Note: the PDK is modified. The flow below ran on ASAP7 with modified .lib files, in which the cells' delays, pin capacitances and power were randomly rescaled. The results are therefore not those of the original ASAP7. The other PDK files (.lef, .gds, wire RC) are unchanged.

## config.mk

```make
export PLATFORM = asap7
export DESIGN_NAME = i2s_rx_multi
export DESIGN_NICKNAME = d
export VERILOG_FILES = /design/src/rtl/audio_pkg.sv /design/src/rtl/ws_sync_detect.sv /design/src/rtl/i2s_rx_multi.sv
export SDC_FILE = /design/constraint.sdc
export NUM_CORES = 1
export LEC_CHECK = 0
export ABC_AREA = 1
export BC_NLDM_LIB_FILES = /design/modified/asap7sc7p5t_AO_RVT_FF_nldm_211120.lib /design/modified/asap7sc7p5t_INVBUF_RVT_FF_nldm_220122.lib /design/modified/asap7sc7p5t_OA_RVT_FF_nldm_211120.lib /design/modified/asap7sc7p5t_SIMPLE_RVT_FF_nldm_211120.lib /design/modified/asap7sc7p5t_SEQ_RVT_FF_nldm_220123.lib
export BUFFER_PORTS_ARGS = -buffer_cell BUFx3_ASAP7_75t_R
export CORE_MARGIN = 2
export CORE_UTILIZATION = 45
export CORNER = BC
export DETAILED_ROUTE_END_ITERATION = 12
export GPL_ROUTABILITY_DRIVEN = 0
export PLACE_DENSITY_LB_ADDON = 0.3
export SLEW_MARGIN = 20
export SYNTH_ARGS = -nofsm -noshare
export SYNTH_HDL_FRONTEND = slang
export SYNTH_SLANG_ARGS = --single-unit
export TNS_END_PERCENT = 100
```

## constraint.sdc

```tcl
# times in ps, capacitances in fF
create_clock -name sclk_i -period 319 [get_ports sclk_i]
set_clock_uncertainty 15 [all_clocks]
set_input_delay 47.85 -clock sclk_i [delete_from_list [all_inputs] [get_ports sclk_i]]
set_output_delay 47.85 -clock sclk_i [all_outputs]
set_load 5 [all_outputs]
```

## src/rtl/audio_pkg.sv

```systemverilog
// Shared definitions for the serial-audio receive path: receiver states,
// framing-mode constants and the bit-counter width helper.
package audio_pkg;

   typedef enum logic {
      HUNT = 1'b0,
      RECV = 1'b1
   } rx_state_t;

   localparam int MODE_I2S = 0;
   localparam int MODE_TDM = 1;

   // Width of the in-slot bit counter; never narrower than one bit.
   function automatic int bit_idx_width(input int slot_width);
      return (slot_width > 1) ? $clog2(slot_width) : 1;
   endfunction

endpackage

```

## src/rtl/ws_sync_detect.sv

```systemverilog
// Word-select edge detector. Produces the sync strobe for the selected
// framing mode and, for I2S, the channel announced by the new ws level.
module ws_sync_detect
   import audio_pkg::*;
#(
   parameter int MODE = MODE_I2S
) (
   input  logic sclk_i,
   input  logic rst_i,
   input  logic ws_i,
   output logic sync,
   output logic sync_ch
);

   logic ws_prev;

   // Keep the previously sampled ws level for edge detection.
   always_ff @(posedge sclk_i or posedge rst_i) begin
      if (rst_i) ws_prev <= 1'b0;
      else       ws_prev <= ws_i;
   end

   // I2S syncs on either ws edge (level picks the channel); TDM on rising only.
   always_comb begin
      sync    = 1'b0;
      sync_ch = 1'b0;
      if (MODE == MODE_TDM) begin
         sync = ws_i & ~ws_prev;
      end else begin
         sync    = ws_i ^ ws_prev;
         sync_ch = ws_i;
      end
   end

endmodule

```

## src/rtl/i2s_rx_multi.sv

```systemverilog
// Multi-channel I2S/TDM serial-audio receiver with framing-error detection
// and automatic resynchronisation. Whole frames are published on chan_o with
// a one-cycle valid_o strobe. Optional saturating error counter enabled by
// defining I2S_RX_ERRCNT_EN; otherwise errCnt_o is tied to zero.
module i2s_rx_multi
   import audio_pkg::*;
#(
   parameter int WIDTH      = 16,
   parameter int SLOT_WIDTH = 16,
   parameter int NUM_CH     = 2,
   parameter int MODE       = MODE_I2S
) (
   input  logic                    sclk_i,
   input  logic                    rst_i,
   input  logic                    ws_i,
   input  logic                    sdata_i,
   output logic [NUM_CH*WIDTH-1:0] chan_o,
   output logic                    valid_o,
   output logic                    frameErr_o,
   output logic [7:0]              errCnt_o
);

   localparam int BW = bit_idx_width(SLOT_WIDTH);
   localparam int CW = $clog2(NUM_CH);
   localparam logic [BW-1:0] LAST_BIT  = BW'(SLOT_WIDTH - 1);
   localparam logic [CW-1:0] LAST_CH   = CW'(NUM_CH - 1);
   localparam logic [BW:0]   DATA_BITS = (BW + 1)'(WIDTH);

   if (SLOT_WIDTH < WIDTH) begin : g_bad_slot
      $error("i2s_rx_multi: SLOT_WIDTH must be >= WIDTH");
   end
   if ((MODE == MODE_I2S && NUM_CH != 2) ||
       (MODE == MODE_TDM && (NUM_CH < 2 || NUM_CH > 16))) begin : g_bad_ch
      $error("i2s_rx_multi: NUM_CH not supported for this MODE");
   end

   rx_state_t               state_q, state_d;
   logic [BW-1:0]           bit_q, bit_d;
   logic [CW-1:0]           ch_q, ch_d;
   logic                    full_q, full_d;   // frame received from channel 0 onward
   logic [WIDTH-1:0]        sh_q [NUM_CH];
   logic [WIDTH-1:0]        sh_d [NUM_CH];
   logic [NUM_CH*WIDTH-1:0] frame_d;
   logic                    publish, err, expect_sync;
   logic                    sync, sync_ch;
   logic [CW-1:0]           sync_ch_idx;

   ws_sync_detect #(.MODE(MODE)) u_sync (
      .sclk_i  (sclk_i),
      .rst_i   (rst_i),
      .ws_i    (ws_i),
      .sync    (sync),
      .sync_ch (sync_ch)
   );

   assign sync_ch_idx = CW'(sync_ch);

   // Next-state decode: hunt for sync, receive slots, flag framing errors.
   // NOTE: every output of this block gets a default first so no latch is inferred.
   always_comb begin
      state_d     = state_q;
      bit_d       = bit_q;
      ch_d        = ch_q;
      full_d      = full_q;
      sh_d        = sh_q;
      publish     = 1'b0;
      err         = 1'b0;
      expect_sync = (bit_q == LAST_BIT) && ((MODE == MODE_I2S) || (ch_q == LAST_CH));
      unique case (state_q)
         HUNT: begin
            if (sync) begin
               state_d = RECV;
               bit_d   = '0;
               ch_d    = sync_ch_idx;
               full_d  = (sync_ch_idx == '0);
            end
         end
         RECV: begin
            if (sync != expect_sync) begin
               // Partial frame is abandoned; an unexpected sync is a valid new start.
               err = 1'b1;
               if (sync) begin
                  bit_d  = '0;
                  ch_d   = sync_ch_idx;
                  full_d = (sync_ch_idx == '0);
               end else begin
                  state_d = HUNT;
               end
            end else begin
               if ({1'b0, bit_q} < DATA_BITS)
                  sh_d[ch_q] = (sh_q[ch_q] << 1) | WIDTH'(sdata_i);
               if (bit_q == LAST_BIT) begin
                  bit_d = '0;
                  if (ch_q == LAST_CH) begin
                     ch_d    = '0;
                     full_d  = 1'b1;
                     publish = full_q;
                  end else begin
                     ch_d = ch_q + CW'(1);
                  end
               end else begin
                  bit_d = bit_q + BW'(1);
               end
            end
         end
      endcase
   end

   // Flatten the shift registers (including this edge's bit) for publishing.
   always_comb begin
      frame_d = '0;
      for (int k = 0; k < NUM_CH; k++) frame_d[k*WIDTH +: WIDTH] = sh_d[k];
   end

   // Control state and registered outputs.
   // NOTE: sequential state uses non-blocking assignments; the decode above is blocking.
   always_ff @(posedge sclk_i or posedge rst_i) begin
      if (rst_i) begin
         state_q    <= HUNT;
         bit_q      <= '0;
         ch_q       <= '0;
         full_q     <= 1'b0;
         chan_o     <= '0;
         valid_o    <= 1'b0;
         frameErr_o <= 1'b0;
      end else begin
         state_q    <= state_d;
         bit_q      <= bit_d;
         ch_q       <= ch_d;
         full_q     <= full_d;
         valid_o    <= publish;
         frameErr_o <= err;
         if (publish) chan_o <= frame_d;
      end
   end

   // Channel shift registers.
   // NOTE: no reset here; every slot is fully rewritten before a frame can publish.
   always_ff @(posedge sclk_i) begin
      sh_q <= sh_d;
   end

`ifdef I2S_RX_ERRCNT_EN
   logic [7:0] err_cnt_q;

   // Saturating count of framing errors, updated with frameErr_o.
   always_ff @(posedge sclk_i or posedge rst_i) begin
      if (rst_i)                           err_cnt_q <= '0;
      else if (err && err_cnt_q != 8'hFF)  err_cnt_q <= err_cnt_q + 8'd1;
   end

   assign errCnt_o = err_cnt_q;
`else
   assign errCnt_o = 8'd0;
`endif

endmodule
```

## asap7_excerpts/config.mk

```make
# From asap7/config.mk (excerpt)
# A value set with ?= is a default, which the design's own settings replace.
export DONT_USE_CELLS          = *x1p*_ASAP7* *xp*_ASAP7*
export DONT_USE_CELLS          += SDF* ICG*
export MIN_ROUTING_LAYER       ?= M2
export MIN_CLK_ROUTING_LAYER   ?= M4
export MAX_ROUTING_LAYER       ?= M7
```

## asap7_excerpts/tech.lef

```lef
# From asap7/lef/asap7_tech_1x_201209.lef (excerpt)
LAYER M2
  TYPE ROUTING ;
  DIRECTION HORIZONTAL ;
  WIDTH 0.018 ;
  PITCH 0.045 0.036 ;
END M2
LAYER M3
  TYPE ROUTING ;
  DIRECTION VERTICAL ;
  PITCH 0.036 ;
  WIDTH 0.018 ;
END M3
LAYER M4
  TYPE ROUTING ;
  DIRECTION HORIZONTAL ;
  PITCH 0.048 ;
  WIDTH 0.024 ;
END M4
LAYER M5
  TYPE ROUTING ;
  DIRECTION VERTICAL ;
  PITCH 0.048 ;
  WIDTH 0.024 ;
END M5
LAYER M6
  TYPE ROUTING ;
  DIRECTION HORIZONTAL ;
  PITCH 0.064 ;
  WIDTH 0.032 ;
END M6
LAYER M7
  TYPE ROUTING ;
  DIRECTION VERTICAL ;
  PITCH 0.064 ;
  WIDTH 0.032 ;
  TYPE ROUTING ;
  DIRECTION VERTICAL ;
END M7
# From asap7/lef/asap7sc7p5t_28_R_1x_220121a.lef (excerpt)
SITE asap7sc7p5t
  CLASS CORE ;
  SIZE 0.054 BY 0.270 ;
END asap7sc7p5t
```

## asap7_excerpts/setRC.tcl

```tcl
# From asap7/setRC.tcl (excerpt)
# Resistance in kohm and capacitance in fF, per um of wire. Final timing uses extracted values instead.
set_layer_rc -layer M2 -resistance 4.62311E-02 -capacitance 1.84542E-01
set_layer_rc -layer M3 -resistance 3.63251E-02 -capacitance 1.53955E-01
set_layer_rc -layer M4 -resistance 2.03083E-02 -capacitance 1.89434E-01
set_layer_rc -layer M5 -resistance 1.93005E-02 -capacitance 1.71593E-01
set_layer_rc -layer M6 -resistance 1.18619E-02 -capacitance 1.76146E-01
set_layer_rc -layer M7 -resistance 1.25311E-02 -capacitance 1.47030E-01
set_wire_rc -signal -resistance 3.23151E-02 -capacitance 1.73323E-01
set_wire_rc -clock -resistance 5.13971E-02 -capacitance 1.44549E-01
```

## asap7_excerpts/modified/cells.lib

```liberty
/* Modified .lib (not the original ASAP7 values) */
/* Excerpt of the modified library that the flow read. Cells: for some kinds of gate, the type with
   the most instances after synthesis of run 1. Some cells of the worst setup path after synthesis
   of run 1 are included. Some of that path's arcs have their delay table, with only the index
   points near the path's slews and loads. Where several tables fit an arc's edges, the slowest sets
   its delay; tables that set no delay on this path are left out. The other tables are samples, cut
   to their first index points. Units and nominal conditions, the same in each file, are given once.
   Other cells, attributes and tables are omitted. */
/* /design/modified/asap7sc7p5t_AO_RVT_FF_nldm_211120.lib (modified) */
library (asap7sc7p5t_AO_RVT_FF_nldm_211120) {
  delay_model : table_lookup;
  capacitive_load_unit (1,ff);
  leakage_power_unit : "1pW";
  time_unit : "1ps";
  voltage_unit : "1V";
  input_threshold_pct_fall : 50;
  input_threshold_pct_rise : 50;
  nom_voltage : 0.77;
  output_threshold_pct_fall : 50;
  output_threshold_pct_rise : 50;
  slew_lower_threshold_pct_fall : 10;
  slew_lower_threshold_pct_rise : 10;
  slew_upper_threshold_pct_fall : 90;
  slew_upper_threshold_pct_rise : 90;
  lu_table_template (delay_template_7x7_x1) {
    variable_1 : input_net_transition;
    variable_2 : total_output_net_capacitance;
  }
  cell (AO21x1_ASAP7_75t_R) {
    area : 0.08748;
    leakage_power () {
      value : 95.9577;
    }
    pin (Y) {
      direction : output;
      function : "(A1 * A2) + (B)";
    }
    pin (A1) {
      direction : input;
      capacitance : 0.911412;
      rise_capacitance : 0.911412;
      fall_capacitance : 0.899048;
    }
    pin (A2) {
      direction : input;
      capacitance : 0.932234;
      rise_capacitance : 0.932234;
      fall_capacitance : 0.931981;
    }
    pin (B) {
      direction : input;
      capacitance : 0.932661;
      rise_capacitance : 0.921422;
      fall_capacitance : 0.932661;
    }
  }
  cell (AOI21x1_ASAP7_75t_R) {
    area : 0.11664;
    pin (Y) {
      direction : output;
      function : "(!A1 * !B) + (!A2 * !B)";
      timing () {
        related_pin : "A2";
        timing_sense : negative_unate;
        timing_type : combinational;
        cell_rise (delay_template_7x7_x1) {
          index_1 ("10, 20");
          index_2 ("0.72, 1.44, 2.88");
          values ( \
            "7.37139, 8.95675, 12.0631", \
            "8.89098, 10.7227, 14.0808" \
          );
        }
      }
    }
    pin (A1) {
      direction : input;
      capacitance : 1.82249;
      rise_capacitance : 1.79822;
      fall_capacitance : 1.82249;
    }
    pin (A2) {
      direction : input;
      capacitance : 1.60196;
      rise_capacitance : 1.60059;
      fall_capacitance : 1.60196;
    }
    pin (B) {
      direction : input;
      capacitance : 1.82518;
      rise_capacitance : 1.82518;
      fall_capacitance : 1.82152;
    }
  }
}
/* /design/modified/asap7sc7p5t_INVBUF_RVT_FF_nldm_220122.lib (modified) */
library (asap7sc7p5t_INVBUF_RVT_FF_nldm_211120) {
  lu_table_template (delay_template_7x7_x1) {
    variable_1 : input_net_transition;
    variable_2 : total_output_net_capacitance;
  }
  cell (BUFx12f_ASAP7_75t_R) {
    area : 0.26244;
    pin (Y) {
      direction : output;
      function : "A";
      timing () {
        related_pin : "A";
        timing_sense : positive_unate;
        timing_type : combinational;
        cell_fall (delay_template_7x7_x1) {
          index_1 ("40, 80");
          index_2 ("11.52, 23.04");
          values ( \
            "19.6149, 22.209", \
            "24.9264, 27.6654" \
          );
        }
      }
    }
    pin (A) {
      direction : input;
      capacitance : 3.20015;
      rise_capacitance : 3.20015;
      fall_capacitance : 3.1942;
    }
  }
  cell (BUFx2_ASAP7_75t_R) {
    area : 0.0729;
    leakage_power () {
      value : 91.3275;
    }
    pin (Y) {
      direction : output;
      function : "A";
    }
    pin (A) {
      direction : input;
      capacitance : 0.709762;
      rise_capacitance : 0.709762;
      fall_capacitance : 0.709348;
    }
  }
  cell (INVx1_ASAP7_75t_R) {
    area : 0.04374;
    leakage_power () {
      value : 56.426;
    }
    pin (Y) {
      direction : output;
      function : "!A";
      timing () {
        related_pin : "A";
        timing_sense : negative_unate;
        timing_type : combinational;
        cell_rise (delay_template_7x7_x1) {
          index_1 ("5, 10, 20");
          index_2 ("0.72, 1.44");
          values ( \
            "5.19954, 7.1766", \
            "6.6792, 8.86013", \
            "8.7732, 11.6701" \
          );
        }
      }
    }
    pin (A) {
      direction : input;
      capacitance : 0.711065;
      rise_capacitance : 0.711025;
      fall_capacitance : 0.711065;
    }
  }
}
/* /design/modified/asap7sc7p5t_OA_RVT_FF_nldm_211120.lib (modified) */
library (asap7sc7p5t_OA_RVT_FF_nldm_211120) {
  lu_table_template (delay_template_7x7_x1) {
    variable_1 : input_net_transition;
    variable_2 : total_output_net_capacitance;
  }
  power_lut_template (power_template_7x7_x1) {
    variable_1 : input_transition_time;
    variable_2 : total_output_net_capacitance;
  }
  cell (OAI21x1_ASAP7_75t_R) {
    area : 0.11664;
    leakage_power () {
      value : 142.856;
    }
    pin (Y) {
      direction : output;
      function : "(!A1 * !A2) + (!B)";
      timing () {
        related_pin : "A2";
        timing_sense : negative_unate;
        timing_type : combinational;
        cell_rise (delay_template_7x7_x1) {
          index_1 ("10, 20");
          index_2 ("0.72, 1.44, 2.88");
          values ( \
            "8.26912, 10.0594, 13.5469", \
            "9.98496, 12.0299, 15.8003" \
          );
        }
      }
      internal_power () {
        related_pin : "B";
        when : "(!A1 * A2)";
        rise_power (power_template_7x7_x1) {
          index_1 ("5, 10");
          index_2 ("0.72, 1.44");
          values ( \
            "0.70388, 0.71749", \
            "0.687574, 0.695786" \
          );
        }
      }
    }
    pin (A1) {
      direction : input;
      capacitance : 1.26399;
      rise_capacitance : 1.26399;
      fall_capacitance : 1.24942;
    }
    pin (A2) {
      direction : input;
      capacitance : 1.1005;
      rise_capacitance : 1.09916;
      fall_capacitance : 1.1005;
    }
    pin (B) {
      direction : input;
      capacitance : 1.40647;
      rise_capacitance : 1.40584;
      fall_capacitance : 1.40647;
    }
  }
}
/* /design/modified/asap7sc7p5t_SIMPLE_RVT_FF_nldm_211120.lib (modified) */
library (asap7sc7p5t_SIMPLE_RVT_FF_nldm_250407) {
  lu_table_template (delay_template_7x7) {
    variable_1 : input_net_transition;
    variable_2 : total_output_net_capacitance;
  }
  power_lut_template (power_template_7x7) {
    variable_1 : input_transition_time;
    variable_2 : total_output_net_capacitance;
  }
  cell (AND4x1_ASAP7_75t_R) {
    area : 0.10206;
    cell_leakage_power : 60.849;
    leakage_power () {
      value : 60.849;
    }
    pin (Y) {
      direction : output;
      function : "(A * B * C * D)";
      timing () {
        related_pin : "A";
        timing_sense : positive_unate;
        timing_type : combinational;
        cell_rise (delay_template_7x7) {
          index_1 ("5, 10");
          index_2 ("0.72, 1.44, 2.88");
          values ( \
            "16.3695, 18.8509, 23.0162", \
            "17.365, 19.8453, 24.0002" \
          );
        }
      }
    }
    pin (A) {
      direction : input;
      capacitance : 0.664166;
      rise_capacitance : 0.662952;
      fall_capacitance : 0.664166;
    }
    pin (B) {
      direction : input;
      capacitance : 0.619998;
      rise_capacitance : 0.619998;
      fall_capacitance : 0.609349;
    }
    pin (C) {
      direction : input;
      capacitance : 0.618232;
      rise_capacitance : 0.618232;
      fall_capacitance : 0.606638;
    }
    pin (D) {
      direction : input;
      capacitance : 0.636357;
      rise_capacitance : 0.636357;
      fall_capacitance : 0.624026;
    }
  }
  cell (NAND2x1_ASAP7_75t_R) {
    area : 0.08748;
    cell_leakage_power : 100.041;
    leakage_power () {
      value : 100.041;
    }
    pin (Y) {
      direction : output;
      function : "(!A) + (!B)";
    }
    pin (A) {
      direction : input;
      capacitance : 1.43504;
      rise_capacitance : 1.43504;
      fall_capacitance : 1.39026;
    }
    pin (B) {
      direction : input;
      capacitance : 1.43713;
      rise_capacitance : 1.43499;
      fall_capacitance : 1.43713;
    }
  }
  cell (NAND2x2_ASAP7_75t_R) {
    area : 0.1458;
    pin (Y) {
      direction : output;
      function : "(!A) + (!B)";
      timing () {
        related_pin : "A";
        timing_sense : negative_unate;
        timing_type : combinational;
        cell_rise (delay_template_7x7) {
          index_1 ("20, 40");
          index_2 ("1.44, 2.88, 5.76");
          values ( \
            "12.1029, 14.5084, 18.5792", \
            "16.2136, 19.3072, 24.6157" \
          );
        }
      }
    }
    pin (A) {
      direction : input;
      capacitance : 2.79179;
      rise_capacitance : 2.79179;
      fall_capacitance : 2.70813;
    }
    pin (B) {
      direction : input;
      capacitance : 2.95494;
      rise_capacitance : 2.94987;
      fall_capacitance : 2.95494;
    }
  }
  cell (NOR2x2_ASAP7_75t_R) {
    area : 0.1458;
    cell_leakage_power : 186.249;
    leakage_power () {
      value : 186.249;
    }
    pin (Y) {
      direction : output;
      function : "(!A * !B)";
      timing () {
        related_pin : "B";
        timing_sense : negative_unate;
        timing_type : combinational;
        cell_fall (delay_template_7x7) {
          index_1 ("5, 10, 20, 40, 80");
          index_2 ("5.76, 11.52, 23.04, 46.08");
          values ( \
            "9.96141, 16.0006, 27.9676, 51.8174", \
            "11.3135, 17.3951, 29.3899, 53.2597", \
            "14.0147, 20.1843, 32.2201, 56.1236", \
            "17.9183, 25.564, 37.9283, 61.8826", \
            "23.1605, 33.2486, 48.6615, 73.3872" \
          );
        }
      }
      internal_power () {
        related_pin : "B";
        rise_power (power_template_7x7) {
          index_1 ("5, 10");
          index_2 ("1.44, 2.88");
          values ( \
            "2.03528, 2.08043", \
            "1.98471, 2.02794" \
          );
        }
      }
    }
    pin (A) {
      direction : input;
      capacitance : 2.36131;
      rise_capacitance : 2.28343;
      fall_capacitance : 2.36131;
    }
    pin (B) {
      direction : input;
      capacitance : 2.49377;
      rise_capacitance : 2.49377;
      fall_capacitance : 2.48904;
    }
  }
  cell (OR4x1_ASAP7_75t_R) {
    area : 0.10206;
    cell_leakage_power : 83.9968;
    leakage_power () {
      value : 83.9968;
    }
    pin (Y) {
      direction : output;
      function : "(A) + (B) + (C) + (D)";
      timing () {
        related_pin : "A";
        timing_sense : positive_unate;
        timing_type : combinational;
        cell_rise (delay_template_7x7) {
          index_1 ("5, 10");
          index_2 ("0.72, 1.44, 2.88");
          values ( \
            "10.6732, 12.877, 17.0099", \
            "12.1983, 14.4047, 18.5497" \
          );
        }
      }
    }
    pin (A) {
      direction : input;
      capacitance : 0.899994;
      rise_capacitance : 0.899994;
      fall_capacitance : 0.897871;
    }
    pin (B) {
      direction : input;
      capacitance : 0.840694;
      rise_capacitance : 0.824937;
      fall_capacitance : 0.840694;
    }
    pin (C) {
      direction : input;
      capacitance : 0.838898;
      rise_capacitance : 0.821542;
      fall_capacitance : 0.838898;
    }
    pin (D) {
      direction : input;
      capacitance : 0.863707;
      rise_capacitance : 0.844838;
      fall_capacitance : 0.863707;
    }
  }
  cell (TIEHIx1_ASAP7_75t_R) {
    area : 0.04374;
    cell_leakage_power : 1.19349;
    leakage_power () {
      value : 1.19349;
    }
    pin (H) {
      direction : output;
      function : "1";
    }
  }
  cell (XOR2x1_ASAP7_75t_R) {
    area : 0.17496;
    cell_leakage_power : 180.511;
    leakage_power () {
      value : 180.511;
    }
    pin (Y) {
      direction : output;
      function : "(A * !B) + (!A * B)";
      timing () {
        related_pin : "A";
        timing_sense : positive_unate;
        timing_type : combinational;
        when : "!B";
        cell_rise (delay_template_7x7) {
          index_1 ("20, 40");
          index_2 ("2.88, 5.76");
          values ( \
            "17.7097, 23.5747", \
            "20.2, 26.0613" \
          );
        }
      }
    }
    pin (A) {
      direction : input;
      capacitance : 1.80248;
      rise_capacitance : 1.80248;
      fall_capacitance : 1.78896;
    }
    pin (B) {
      direction : input;
      capacitance : 1.79874;
      rise_capacitance : 1.79874;
      fall_capacitance : 1.73365;
    }
  }
}
/* /design/modified/asap7sc7p5t_SEQ_RVT_FF_nldm_220123.lib (modified) */
library (asap7sc7p5t_SEQ_RVT_FF_nldm_220123) {
  lu_table_template (delay_template_7x7) {
    variable_1 : input_net_transition;
    variable_2 : total_output_net_capacitance;
  }
  power_lut_template (passive_power_template_7x1) {
    variable_1 : input_transition_time;
  }
  cell (DFFASRHQNx1_ASAP7_75t_R) {
    area : 0.37908;
    leakage_power () {
      value : 226.898;
    }
    pin (QN) {
      direction : output;
      function : "IQN";
      timing () {
        related_pin : "CLK";
        timing_sense : non_unate;
        timing_type : rising_edge;
        cell_rise (delay_template_7x7) {
          index_1 ("5, 10");
          index_2 ("2.88, 5.76, 11.52");
          values ( \
            "51.862, 62.7014, 81.14", \
            "53.5734, 64.4105, 82.8905" \
          );
        }
      }
    }
    pin (CLK) {
      direction : input;
      capacitance : 0.533341;
      rise_capacitance : 0.533341;
      fall_capacitance : 0.533135;
      internal_power () {
        when : "(!D * !RESETN * !SETN * !QN)";
        rise_power (passive_power_template_7x1) {
          index_1 ("5, 10, 20");
          values ( \
            "0.505095, 0.497787, 0.490708" \
          );
        }
      }
    }
    pin (D) {
      direction : input;
      capacitance : 0.660835;
      rise_capacitance : 0.660835;
      fall_capacitance : 0.657742;
    }
    pin (RESETN) {
      direction : input;
      capacitance : 0.851084;
      rise_capacitance : 0.851084;
      fall_capacitance : 0.848321;
    }
    pin (SETN) {
      direction : input;
      capacitance : 1.23433;
      rise_capacitance : 1.23184;
      fall_capacitance : 1.23433;
    }
    ff (IQN,IQNN) {
      clear : "!SETN";
      clocked_on : "CLK";
      next_state : "!D";
      preset : "!RESETN";
    }
  }
}
```

The following results are with the modified .lib, not the original.
; Cells and area after synthesis of run 1, for the excerpt's cell types
[synth_cell_usage]
columns = cell, count, total_area_um2
row1 = INVx1, 74, 3.237
row2 = DFFASRHQNx1, 42, 15.921
row3 = AO21x1, 37, 3.237
row4 = AOI21x1, 34, 3.966
row5 = OAI21x1, 34, 3.966
row6 = AND4x1, 32, 3.266
row7 = NOR2x2, 31, 4.520
row8 = BUFx2, 27, 1.968
row9 = BUFx12f, 3, 0.787
row10 = NAND2x1, 2, 0.175
row11 = XOR2x1, 1, 0.175
row12 = NAND2x2, 1, 0.146
row13 = OR4x1, 1, 0.102
row14 = TIEHIx1, 1, 0.044
row15 = other types (16), 89, 14.201
row16 = all cells, 409, 55.710

; Worst setup path after synthesis of run 1, arc by arc
; No wires, ideal clock.
[synth_launch]
path_type = register to register
launch_clk_at_ps = 0.0
[synth_arcs]
columns = cell, pins, edge_in_out, input_transition_ps, load_cap_fF, cell_delay_ps, t_out_ps
row1 = DFFASRHQNx1, CLK to QN, rise to rise, 0.0, 5.49, 60.0, 60.0
row2 = NOR2x2, B to Y, rise to fall, 47.4, 6.06, 19.3, 79.3
row3 = NAND2x2, A to Y, fall to rise, 24.1, 5.01, 18.7, 98.0
row4 = XOR2x1, A to Y, rise to rise, 23.0, 3.07, 18.5, 116.4
row5 = NOR2x2, B to Y, rise to fall, 19.8, 16.52, 25.4, 141.8
row6 = BUFx12f, A to Y, fall to fall, 40.5, 16.02, 20.7, 162.5
row7 = AOI21x1, A2 to Y, fall to rise, 10.8, 2.28, 10.9, 173.4
row8 = NOR2x2, A to Y, rise to fall, 18.9, 2.47, 10.7, 184.2
row9 = OAI21x1, A2 to Y, fall to rise, 11.7, 0.66, 8.4, 192.6
[synth_path_end]
arrival_ps = 192.6
t_required_ps = 286.9
path_slack_ps = 94.3

The following results are with the modified .lib, not the original.
==> results of run 1 <==
==> cells by family (layout without fill, tap and decap cells) <==
logic type	Yosys count	count (layout)
other cells	2	50
compound gates	108	108
flops	74	74
simple gates	82	82
buf+inv	140	169
xor+xnor	3	3
==> tightest hold or removal path, delay by kind of cell <==
| family | cells | cell delay [ps] |
|---|---|---|
| buffers and inverters | 3 | 32 |
==> cells in the final DEF (no fill, tap or decap), types with 2 or more instances in the layout <==
| master | synthesis | final |
|---|---|---|
| INVx1_ASAP7_75t_R | 74 | 74 |
| BUFx3_ASAP7_75t_R | 0 | 44 |
| DFFASRHQNx1_ASAP7_75t_R | 42 | 42 |
| TIEHIx1_ASAP7_75t_R | 1 | 42 |
| AO21x1_ASAP7_75t_R | 37 | 37 |
| AOI21x1_ASAP7_75t_R | 34 | 34 |
| OAI21x1_ASAP7_75t_R | 34 | 34 |
| AND4x1_ASAP7_75t_R | 32 | 32 |
| DFFHQNx1_ASAP7_75t_R | 32 | 32 |
| NOR2x2_ASAP7_75t_R | 31 | 31 |
| INVx2_ASAP7_75t_R | 30 | 30 |
| NOR2x1_ASAP7_75t_R | 9 | 9 |
| BUFx4_ASAP7_75t_R | 1 | 9 |
| TIELOx1_ASAP7_75t_R | 1 | 8 |
| AND3x1_ASAP7_75t_R | 4 | 4 |
| INVx4_ASAP7_75t_R | 1 | 3 |
| BUFx6f_ASAP7_75t_R | 1 | 3 |
| BUFx2_ASAP7_75t_R | 27 | 3 |
| NAND2x1_ASAP7_75t_R | 2 | 2 |
| BUFx8_ASAP7_75t_R | 0 | 2 |
==> timing repair <==
action / CTS / global route
hold buffers: 2 / 0
gates resized for setup: 0 / 0
endpoints found under the hold margin: 1 / 0
setup buffers: 0 / 0
==> registers in the layout, summed over array words and instances (netlist names) <==
register        cells
chan_o             32
sh_q               32
bit_q               4
ch_q                1
frameErr_o          1
full_q              1
state_q             1
u_sync.ws_prev      1
valid_o             1
==> per-layer routing <==
metal	vias up	global-route usage, %	routed length [um]
M7	-	0	0
M6	0	0	0
M5	0	1.25	20
M4	31	1.96	64
M3	119	9.93	457
M2	1823	11.5	381
M1	1365	-	-
==> area by class of cell <==
type | count | share of cell area (%)
Clock inverter | 3 | 0.395
Sequential cell | 74 | 40.2
Timing Repair Buffer | 48 | 6.82
Tie cell | 50 | 3.48
Tap cell | 80 | 3.71
Clock buffer | 13 | 2.37
Inverter | 105 | 8.08
Multi-Input combinational cell | 193 | 34.9
==> path summary, 6_finish.rpt <==
| path | from | end | slack, ps |
|---|---|---|---|
| max | bit_q[0]$_DFF_PP0_ | chan_o[25]$_DFFE_PP0P_ | 55 |
| min | ws_i | u_sync.ws_prev$_DFF_PP0_ | 9 |
| min in group asynchronous | rst_i | chan_o[18]$_DFFE_PP0P_ | 15 |
| max in group asynchronous | rst_i | chan_o[1]$_DFFE_PP0P_ | 207 |
| max reg2reg | bit_q[0]$_DFF_PP0_ | chan_o[25]$_DFFE_PP0P_ | 55 |
| min reg2reg | bit_q[3]$_DFF_PP0_ | bit_q[3]$_DFF_PP0_ | 31 |
==> power by group <==
part | switching, mW | leakage, nW | internal [mW]
Clock | 0.133 | 1.53 | 0.162
Sequential | 0.0662 | 12.5 | 0.668
Combinational | 0.289 | 37.9 | 0.203
==> metrics by stage <==
| stage | cell area [sq um] | worst slack, ps | instances | util [%] |
|---|---|---|---|---|
| final | 62.8 | 55.5 | 566 | 52.5 |
| after CTS | 62.8 | 57.7 | 566 | 52.5 |
| after floorplan | 57.8 | 94.3 | 457 | - |
| after global routing | 62.8 | 47.7 | 566 | 52.5 |
| after global placement | 60.9 | 66.8 | 548 | 51.0 |
| after detailed placement | 60.9 | 62.8 | 548 | 51.0 |
==> results summary, run 1 <==
The clock latency on the worst-skew pair is 41 ps. The gate family responsible for the most delay along the worst path is simple AND/OR/NAND/NOR gates. The placement row count came out at 40. The post-synthesis share of cell area spent on full adders, half adders and majority gates came out at 0%. The number of buffers on the longest clock path is 2. The final total negative setup slack is 0 ps.

The leakage power figure came out at 51.9 nW. The fraction of the mapped netlist area in compound gates came out at 21.0%. By area, the combinational part of the netlist is dominated by compound AO/OA/AOI/OAI gates. By instance count, the leading cell after synthesis is INVx1_ASAP7_75t_R. The number of stages on the worst setup path is 8. The number of clock sinks came out at 74. The count of buffers inserted at the top-level ports is 37. Measured along the x axis, the die boundary spans 15.1 um.

Setup repair after global routing left no endpoint under its margin. The die area is 229 sq um. Fill cells in the final layout number 659. The number of standard cells after synthesis is 409.

The number of distinct library cell variants in the gate-level netlist after synthesis is 30. The final-report hold violation count is 0. The aggregate routed wire length is 923 um. The worst-case IR drop observed on VDD is 9.16 mV.

The fraction of synthesized cell area taken by the top area cell type is 28.6%. Counting stages on the worst path, the most repeated cell is NOR2x2_ASAP7_75t_R. In this run the remaining antenna-violating nets after routing total 0. The shortest clock period the worst path allows after layout is 264 ps. The worst reg-to-reg path cell count is 8. Based on the critical path, the design can be clocked at up to 3.79 GHz. After detailed routing, the number of remaining DRC violations is 0. The post-DP HPWL is 641 um. TritonCTS built the clock tree. By area the synthesized netlist is led by DFFASRHQNx1_ASAP7_75t_R (29%), DFFHQNx1_ASAP7_75t_R (17%), NOR2x2_ASAP7_75t_R (8.1%).

In the synthesized netlist the dominant register cell turns out to be DFFASRHQNx1_ASAP7_75t_R. The starting utilization of the core area came out at 46.6%. The total track usage is 5.06%. The slowest cell on the critical path is DFFASRHQNx1_ASAP7_75t_R. The category of the worst setup path launch point is a flip-flop. DFFASRHQNx1_ASAP7_75t_R takes more of the synthesized area than any other cell. 0 antenna diodes ended up in the layout. The final count of pins violating max slew is 0. The proportion of layout cells with a drive suffix above 1 is 27.4%. The number of DRC markers after the initial detailed-route iteration is 73. The transition time of the tightest slew-check pin came out at 136 ps. The wire length of the first global-routing pass came out at 1.53 mm. The worst setup path is captured at a flip-flop. The share of the synthesized netlist area taken by xor and xnor gates is 0.890%. The multi-input combinational cells in the finished layout cover a total of 21.9 sq um.

The average routed wire per standard cell came out at 1.63 um. The number of global-route vias before repair came to 3177. The post-synthesis async set-or-reset flop share is 56.8%. The headroom to the max-slew limit came out at 57.6%.

The core area came out at 120 sq um. After clock tree synthesis, the clock-pin slew on the worst setup and hold paths is 16 ps. Of the total synthesized cell area, the portion taken by AND, OR, NAND and NOR gates is 17.5%. The commonest cells after synthesis are INVx1_ASAP7_75t_R (74), DFFASRHQNx1_ASAP7_75t_R (42), AO21x1_ASAP7_75t_R (37), AOI21x1_ASAP7_75t_R (34), OAI21x1_ASAP7_75t_R (34). The via-per-instance ratio is 5.90.

For the worst setup path, the data required time is 328 ps. The total global routing overflow is 0. The count of vias placed by the detailed router came out at 3338. The largest stage delay on the critical path is 67 ps. For this run, the post-layout net count is 485. Hold is met by 9.40 ps. Counting flops and latches in the post-synthesis netlist gives 74. The floorplan step set the die height to 15.1 um. The cell area power density is 24200 nW/um^2. The pin count of the biggest net entering global routing came out at 39. The synthesized area is 55.7 sq um. The peak fanout along the critical path came out at 13. The run finished with clean final reports. The signal on the critical path passes through NOR2x2 -> NAND2x2 -> XOR2x1 -> NOR2x2 -> BUFx3 -> AOI21x1 -> NOR2x2 -> OAI21x1. The final cycle utilization of the critical path came out at 82.6%. The share of the Yosys chip area taken by registers is 45.3%.

The count of buffer and inverter cells on the critical path is 1. The total power draw is 1.52 mW. 46 I/O pins were placed. The area growth from synthesis to final layout is 12.7%. The CTS H-tree depth came out at 3.

The number of clock buffers inserted by TritonCTS is 9. The max-capacitance violation count is 0. Data on the critical path arrives at its endpoint at 273 ps. The worst hold path belongs to the class input port to flip-flop. The register area is 25.3 sq um.

Clock tree synthesis selected as its root buffer the cell BUFx4_ASAP7_75t_R. The setup path with the least slack is of type flip-flop to flip-flop. Each instance of the synthesized netlist takes up on average 0.136 sq um. The count of endpoints failing setup in the final report is 0. The worst hold path stage count is 3. The number of warnings printed during yosys synthesis came out at 1. The number of iterations in the first detailed-routing pass came out at 3.
No activity file was read; power rests on OpenSTA's default activity.
==> inputs of run 2 (changes only) <==
Clock period 319 ps to 270 ps, I/O delays scaled along.
The following results are with the modified .lib, not the original.
==> run 2 against run 1 <==
Compared with the run above:
- core utilization is 0.54 points higher
- sequential share of layout area is 0.41 points lower
- sequential power is 18% higher
- setup slack worse by 32 ps
- clock power is 38% higher
- flip-flop and latch count stayed put
- critical endpoint is now chan_o[20]$_DFFE_PP0P_
- largest cell class unchanged
- largest power group unchanged
==> results summary, run 2 (synthesized netlist as in run 1, its figures left out) <==
The run finished with clean final reports. The total track usage was 5.17% (+0.11 points). The number of iterations in the first detailed-routing pass is 3 (unchanged). The critical path in this run is classified as flip-flop to flip-flop. The final cycle utilization of the critical path came out at 91.4% (+8.8 points). The number of nets in the final layout came out at 489 (+0.82%). The total global routing overflow is 0 (unchanged). The final-report hold violation count came out at 0 (unchanged). Setup repair after global routing left no endpoint under its margin. The count of vias placed by the detailed router came to 3431 (+2.8%). The aggregate routed wire length came out at 950 um (+2.9%).

In the layout the commonest cells are INVx1_ASAP7_75t_R (74), BUFx3_ASAP7_75t_R (48), DFFASRHQNx1_ASAP7_75t_R (42), TIEHIx1_ASAP7_75t_R (42), AO21x1_ASAP7_75t_R (37). The number of resized instances in the post-cts repair step is 0 (unchanged). The average routed wire per standard cell is 1.67 um (+2.2%).

The number of global-route vias before repair was 3277 (+3.1%). The peak fanout along the critical path was 35 (+22). The CTS H-tree depth came out at 3 (unchanged). The area growth from synthesis to final layout is 13.9%. The max-capacitance violation count came out at 0 (unchanged). TritonCTS built the clock tree. The final hold slack came out at 2.69 ps (-6.71 ps). STA classifies the critical path startpoint as a flip-flop. The worst path required time came out at 280 ps (-49 ps). The clock-pin transition on the worst setup and hold timing paths is 15 ps (about the same). The number of DRC markers after the initial detailed-route iteration was 105 (+44%). The antenna cell count came to 0 (unchanged).

The width of the chip came out at 15.1 um (unchanged). The count of buffers inserted at the top-level ports came out at 37 (unchanged). The number of primary I/O pins came out at 46 (unchanged). The largest registers in the layout are chan_o x32, sh_q x32, bit_q x4. The count of endpoints failing setup in the final report is 0 (unchanged). The cell area power density came to 29400 nW/um^2 (+21%). The number of clock buffers inserted by TritonCTS came out at 9 (unchanged). The clock latency on the worst-skew pair is 41 ps (about the same). The headroom to the max-slew limit is 70.1% (+12 points). The via-per-instance ratio was 6.02 (+2.1%).

The worst setup path is captured at a flip-flop. The pin count of the biggest net entering global routing is 43 (+10%). The number of remaining DRC errors is 0 (unchanged). The final total negative setup slack is 0 ps (unchanged). The total power draw is 1.87 mW (+22%). The placement row count is 40 (unchanged). The maximum clock frequency is 4.05 GHz (+6.8%). The root buffer selected by CTS is BUFx4_ASAP7_75t_R. The post-DP HPWL came to 648 um (+1.1%). The arrival time of the worst setup path is 256 ps (-17 ps). The maximum VDD drop was 12.5 mV (+36%). The transition time of the tightest slew-check pin came out at 95.7 ps (-39.9 ps). The number of buffers on the longest clock path is 2 (unchanged). The leakage power figure was 52.4 nW (+1.0%).

The proportion of layout cells with a drive suffix above 1 came out at 28.0% (+0.59 points). The antenna violation net count after detailed routing came out at 0 (unchanged). The starting utilization of the core area is 46.6% (unchanged). The height of the die came out at 15.1 um (unchanged). The shortest clock period the worst path allows after layout came out at 247 ps (-16.8 ps). The core area is 120 sq um (unchanged). The wire length of the first global-routing pass is 1.56 mm (+2.2%).

The die area came out at 229 sq um (unchanged). The final count of pins violating max slew came to 0 (unchanged). The number of clock sinks is 74 (unchanged). The path class of the tightest hold or removal check is input port to async pin. Leaving out fill and tap cells, the most frequent cell in the layout is INVx1_ASAP7_75t_R.
run 2: cell types whose count changed in the layout (fill, tap and decap cells not counted), sizes merged:
cell and delta:
BUF +7, INV -3
run 2: critical path, cell delays in order (launching register included):
cell	delay [ps]
DFFASRHQNx1_ASAP7_75t_R	66
NOR2x2_ASAP7_75t_R	20
NAND2x2_ASAP7_75t_R	20
XOR2x2_ASAP7_75t_R	51
AND4x1_ASAP7_75t_R	33
NOR2x2_ASAP7_75t_R	10
OAI21x1_ASAP7_75t_R	9
run 2: what timing repair did:
action	CTS	global route
endpoints found under the hold margin	1	0
hold buffers	2	0
setup buffers	0	0
run 2: metal layers:
metal	routed length (um)	up-vias	global-route usage [%]
M5	26	0	1.82
M7	0	-	0
M6	0	0	0
M2	382	1863	11.4
M3	462	158	10.2
M1	-	1372	-
M4	77	38	1.78
run 2: stage by stage:
stage                     setup WS [ps]  cell area [sq um]  std cells  util (%)
after floorplan                    45.3               57.8        457         -
after global placement             30.2               61.3        552      51.3
after detailed placement           28.6               61.3        552      51.3
after CTS                          25.4               63.5        570      53.1
after global routing               17.6               63.5        570      53.1
final                              23.3               63.5        570      53.1
run 2: path summary, 6_finish.rpt:
path,start,endpoint,slack [ps],depth (start not counted)
min,rst_i,chan_o[20]$_DFFE_PP0P_,3,3
min reg2reg,bit_q[3]$_DFF_PP0_,bit_q[3]$_DFF_PP0_,30,1
max,bit_q[0]$_DFF_PP0_,chan_o[20]$_DFFE_PP0P_,23,6
max reg2reg,bit_q[0]$_DFF_PP0_,chan_o[20]$_DFFE_PP0P_,23,6
min in group sclk_i,ws_i,u_sync.ws_prev$_DFF_PP0_,3,3
max in group asynchronous,rst_i,chan_o[6]$_DFFE_PP0P_,210,3
run 2: report_power, final:
group / switching (mW) / internal (mW)
clock: 0.150 / 0.256
combinational: 0.345 / 0.245
sequential: 0.0788 / 0.790
total: 0.574 / 1.29
run 2: layout make-up:
cell class              instances  area, sq um
clock buffers                  16         2.03
fillers                       674         56.1
inverters                     105         5.07
multi-input cells             193         21.9
flip-flops and latches         74         25.3
well taps                      80         2.33
tie cells                      50         2.19
repair buffers                 52         4.64
==> inputs of run 3 (changes only) <==
Settings changed: CTS_BUF_LIST set to BUFx4_ASAP7_75t_R BUFx8_ASAP7_75t_R, CTS_CLUSTER_SIZE set to 10.
The following results are with the modified .lib, not the original.
==> run 3 against run 2 <==
Compared with the run above:
- fmax increased by 0.63%
- hold slack better by 0.31 ps
- critical path depth unchanged
- count of clock-buffer cells in the layout is 5 lower
- highest routed layer unchanged
==> results summary, run 3 (synthesized netlist as in run 1, its figures left out) <==
The share of total power consumed by net switching came to 32.3% (+1.5 points). In the layout the commonest cells are INVx1_ASAP7_75t_R (76), BUFx3_ASAP7_75t_R (48), DFFASRHQNx1_ASAP7_75t_R (42), TIEHIx1_ASAP7_75t_R (42), AO21x1_ASAP7_75t_R (37). The startpoint identified for the worst hold timing path is ws_i. Setup repair after global routing left no endpoint under its margin. The final-report hold violation count is 0 (unchanged). The final core area utilization was 52.7% (-0.41 points). The width of the chip is 15.1 um (unchanged). The area growth from synthesis to final layout came out at 13.0%.

The worst reg-to-reg path cell count came to 6 (unchanged). The number of DRC markers after the initial detailed-route iteration came to 80 (-24%). The power share of the sequential group came to 49.0% (+2.4 points). The count of vias placed by the detailed router is 3407 (-0.70%). The largest registers in the layout are chan_o x32, sh_q x32, bit_q x4.

The leakage power figure is 51.9 nW (-0.92%). The arrival time of the worst setup path was 255 ps (-2 ps). The total track usage came out at 5.16% (-0.018 points). The tree is rooted in a BUFx4_ASAP7_75t_R. The net switching power is 0.572 mW (-0.25%).

The final cycle utilization of the critical path came out at 90.8% (-0.58 points). The antenna violation net count after detailed routing came out at 0 (unchanged). The clock-pin transition on the worst setup and hold timing paths is 14 ps (about the same). The peak fanout along the critical path came out at 35 (unchanged).

The worst setup slack for register-to-register paths came out at 25 ps (+2 ps). The worst path required time came out at 280 ps (about the same). The worst setup path is captured at a flip-flop. The post-DP HPWL came out at 648 um (unchanged). The total instance count after detailed placement is 552 (unchanged). The pin count of the biggest net entering global routing is 43 (unchanged). The height of the die was 15.1 um (unchanged). The proportion of layout cells with a drive suffix above 1 is 27.6% (-0.41 points).

The post-layout instance count excluding filler cells is 570 (unchanged). The shortest clock period the worst path allows after layout came out at 245 ps (-1.55 ps). The endpoint identified for the worst register-to-register timing path is chan_o[23]$_DFFE_PP0P_. The headroom to the max-slew limit is 69.6% (-0.50 points). The proportion of power drawn by combinational gates was 33.3% (+1.7 points). The transition time of the tightest slew-check pin came out at 97.3 ps (+1.60 ps).

The worst hold path terminates at u_sync.ws_prev$_DFF_PP0_. The die area was 229 sq um (unchanged). The number of clock buffers inserted by TritonCTS is 9 (unchanged). The wire length of the first global-routing pass was 1.56 mm (-0.26%).

The CTS H-tree depth is 3 (unchanged). The standard cell area after detailed placement came out at 61.3 sq um (unchanged). The total global routing overflow came to 0 (unchanged). The design internal power came to 1.20 mW (-7.1%). The core area came out at 120 sq um (unchanged). The final count of pins violating max slew came out at 0 (unchanged). The number of resized instances in the post-cts repair step came out at 0 (unchanged). The clock group share of total power is 17.7% (-4.1 points).

The area of all placed cells without fillers is 63.0 sq um (-0.78%). The startpoint of the worst-slack reg-to-reg timing path is bit_q[0]$_DFF_PP0_. The cell area power density came out at 28200 nW/um^2 (-4.2%).

The number of clock sinks came to 74 (unchanged). The critical path class is flip-flop to flip-flop. The antenna cell count came to 0 (unchanged). The count of buffers inserted at the top-level ports came out at 37 (unchanged).

STA classifies the critical path startpoint as a flip-flop. The number of iterations in the first detailed-routing pass is 2 (-1). The average routed wire per standard cell came out at 1.65 um (-1.2%). The maximum clock frequency came to 4.08 GHz (+0.63%).

TritonCTS built the clock tree. The number of remaining DRC errors is 0 (unchanged). The number of global-route vias before repair came to 3281 (+0.12%).

The aggregate routed wire length came out at 939 um (-1.2%). The via-per-instance ratio came out at 5.98 (-0.70%). The number of nets in the final layout is 489 (unchanged).

The count of endpoints failing setup in the final report is 0 (unchanged). Leaving out fill and tap cells, the most frequent cell in the layout is INVx1_ASAP7_75t_R. The starting utilization of the core area came to 46.6% (unchanged). The placement row count came out at 40 (unchanged). The final total negative setup slack is 0 ps (unchanged). The maximum VDD drop came out at 12.4 mV (-0.32%).

The max-capacitance violation count is 0 (unchanged). The worst hold path belongs to the class input port to flip-flop. Tracing the worst setup path back leads to its startpoint at bit_q[0]$_DFF_PP0_. The clock latency on the worst-skew pair came to 41 ps (about the same). The worst hold path stage count is 3.

The number of buffers on the longest clock path came out at 2 (unchanged). The run finished with clean final reports. The number of primary I/O pins was 46 (unchanged).
run 3: worst max-delay path, stage by stage, from the launching register on:
cell and delay, ps:
DFFASRHQNx1_ASAP7_75t_R 66, NOR2x2_ASAP7_75t_R 20, NAND2x2_ASAP7_75t_R 19, XOR2x2_ASAP7_75t_R 50, AND4x1_ASAP7_75t_R 33, NOR2x2_ASAP7_75t_R 10, OAI21x1_ASAP7_75t_R 9
run 3: repair_timing:
| item | in CTS | in global routing |
|---|---|---|
| hold buffers | 2 | 0 |
| hold endpoints to repair | 1 | 0 |
| setup buffers | 0 | 0 |
run 3: worst max path at each step:
stage	endpoint	slack, ps	depth (start not counted)
detailed placement	chan_o[28]$_DFFE_PP0P_	29	6
global placement	chan_o[16]$_DFFE_PP0P_	30	6
finish	chan_o[23]$_DFFE_PP0P_	25	6
global route	chan_o[23]$_DFFE_PP0P_	16	6
CTS	chan_o[23]$_DFFE_PP0P_	25	6
floorplan	chan_o[0]$_DFFE_PP0P_	45	8
run 3: area by class of cell:
cell class,instances,area [sq um]
clock buffer,11,1.27
timing repair buffer,52,4.64
tie,50,2.19
multi-input combinational,193,21.9
clock inverter,5,0.262
sequential,74,25.3
fill,675,56.6
tap,80,2.33
inverter,105,5.07
run 3: layer usage:
layer	wire length (um)	vias up	track usage (%)
M5	25	0	1.72
M3	455	144	10.2
M1	-	1372	-
M6	0	0	0
M7	0	-	0
M2	385	1855	11.3
M4	73	36	1.94
run 3: stage by stage:
stage          hold slack (ps)  power, mW  worst slack [ps]
5_1_grt                   1.21       1.82              16.1
4_1_cts                   1.56       1.78              25.0
6_report                  3.00       1.77              24.8
2_1_floorplan             14.3       1.47              45.3
3_5_place_dp              26.2       1.48              28.6
3_3_place_gp              26.0       1.47              30.2
run 3: power by group through the flow:
stage          Clock [mW]  Combinational, mW  Sequential, mW
3_3_place_gp            0              0.585           0.887
3_5_place_dp            0              0.590           0.888
2_1_floorplan           0              0.586           0.882
5_1_grt             0.330              0.614           0.874
4_1_cts             0.318              0.592           0.870
6_report            0.314              0.590           0.869
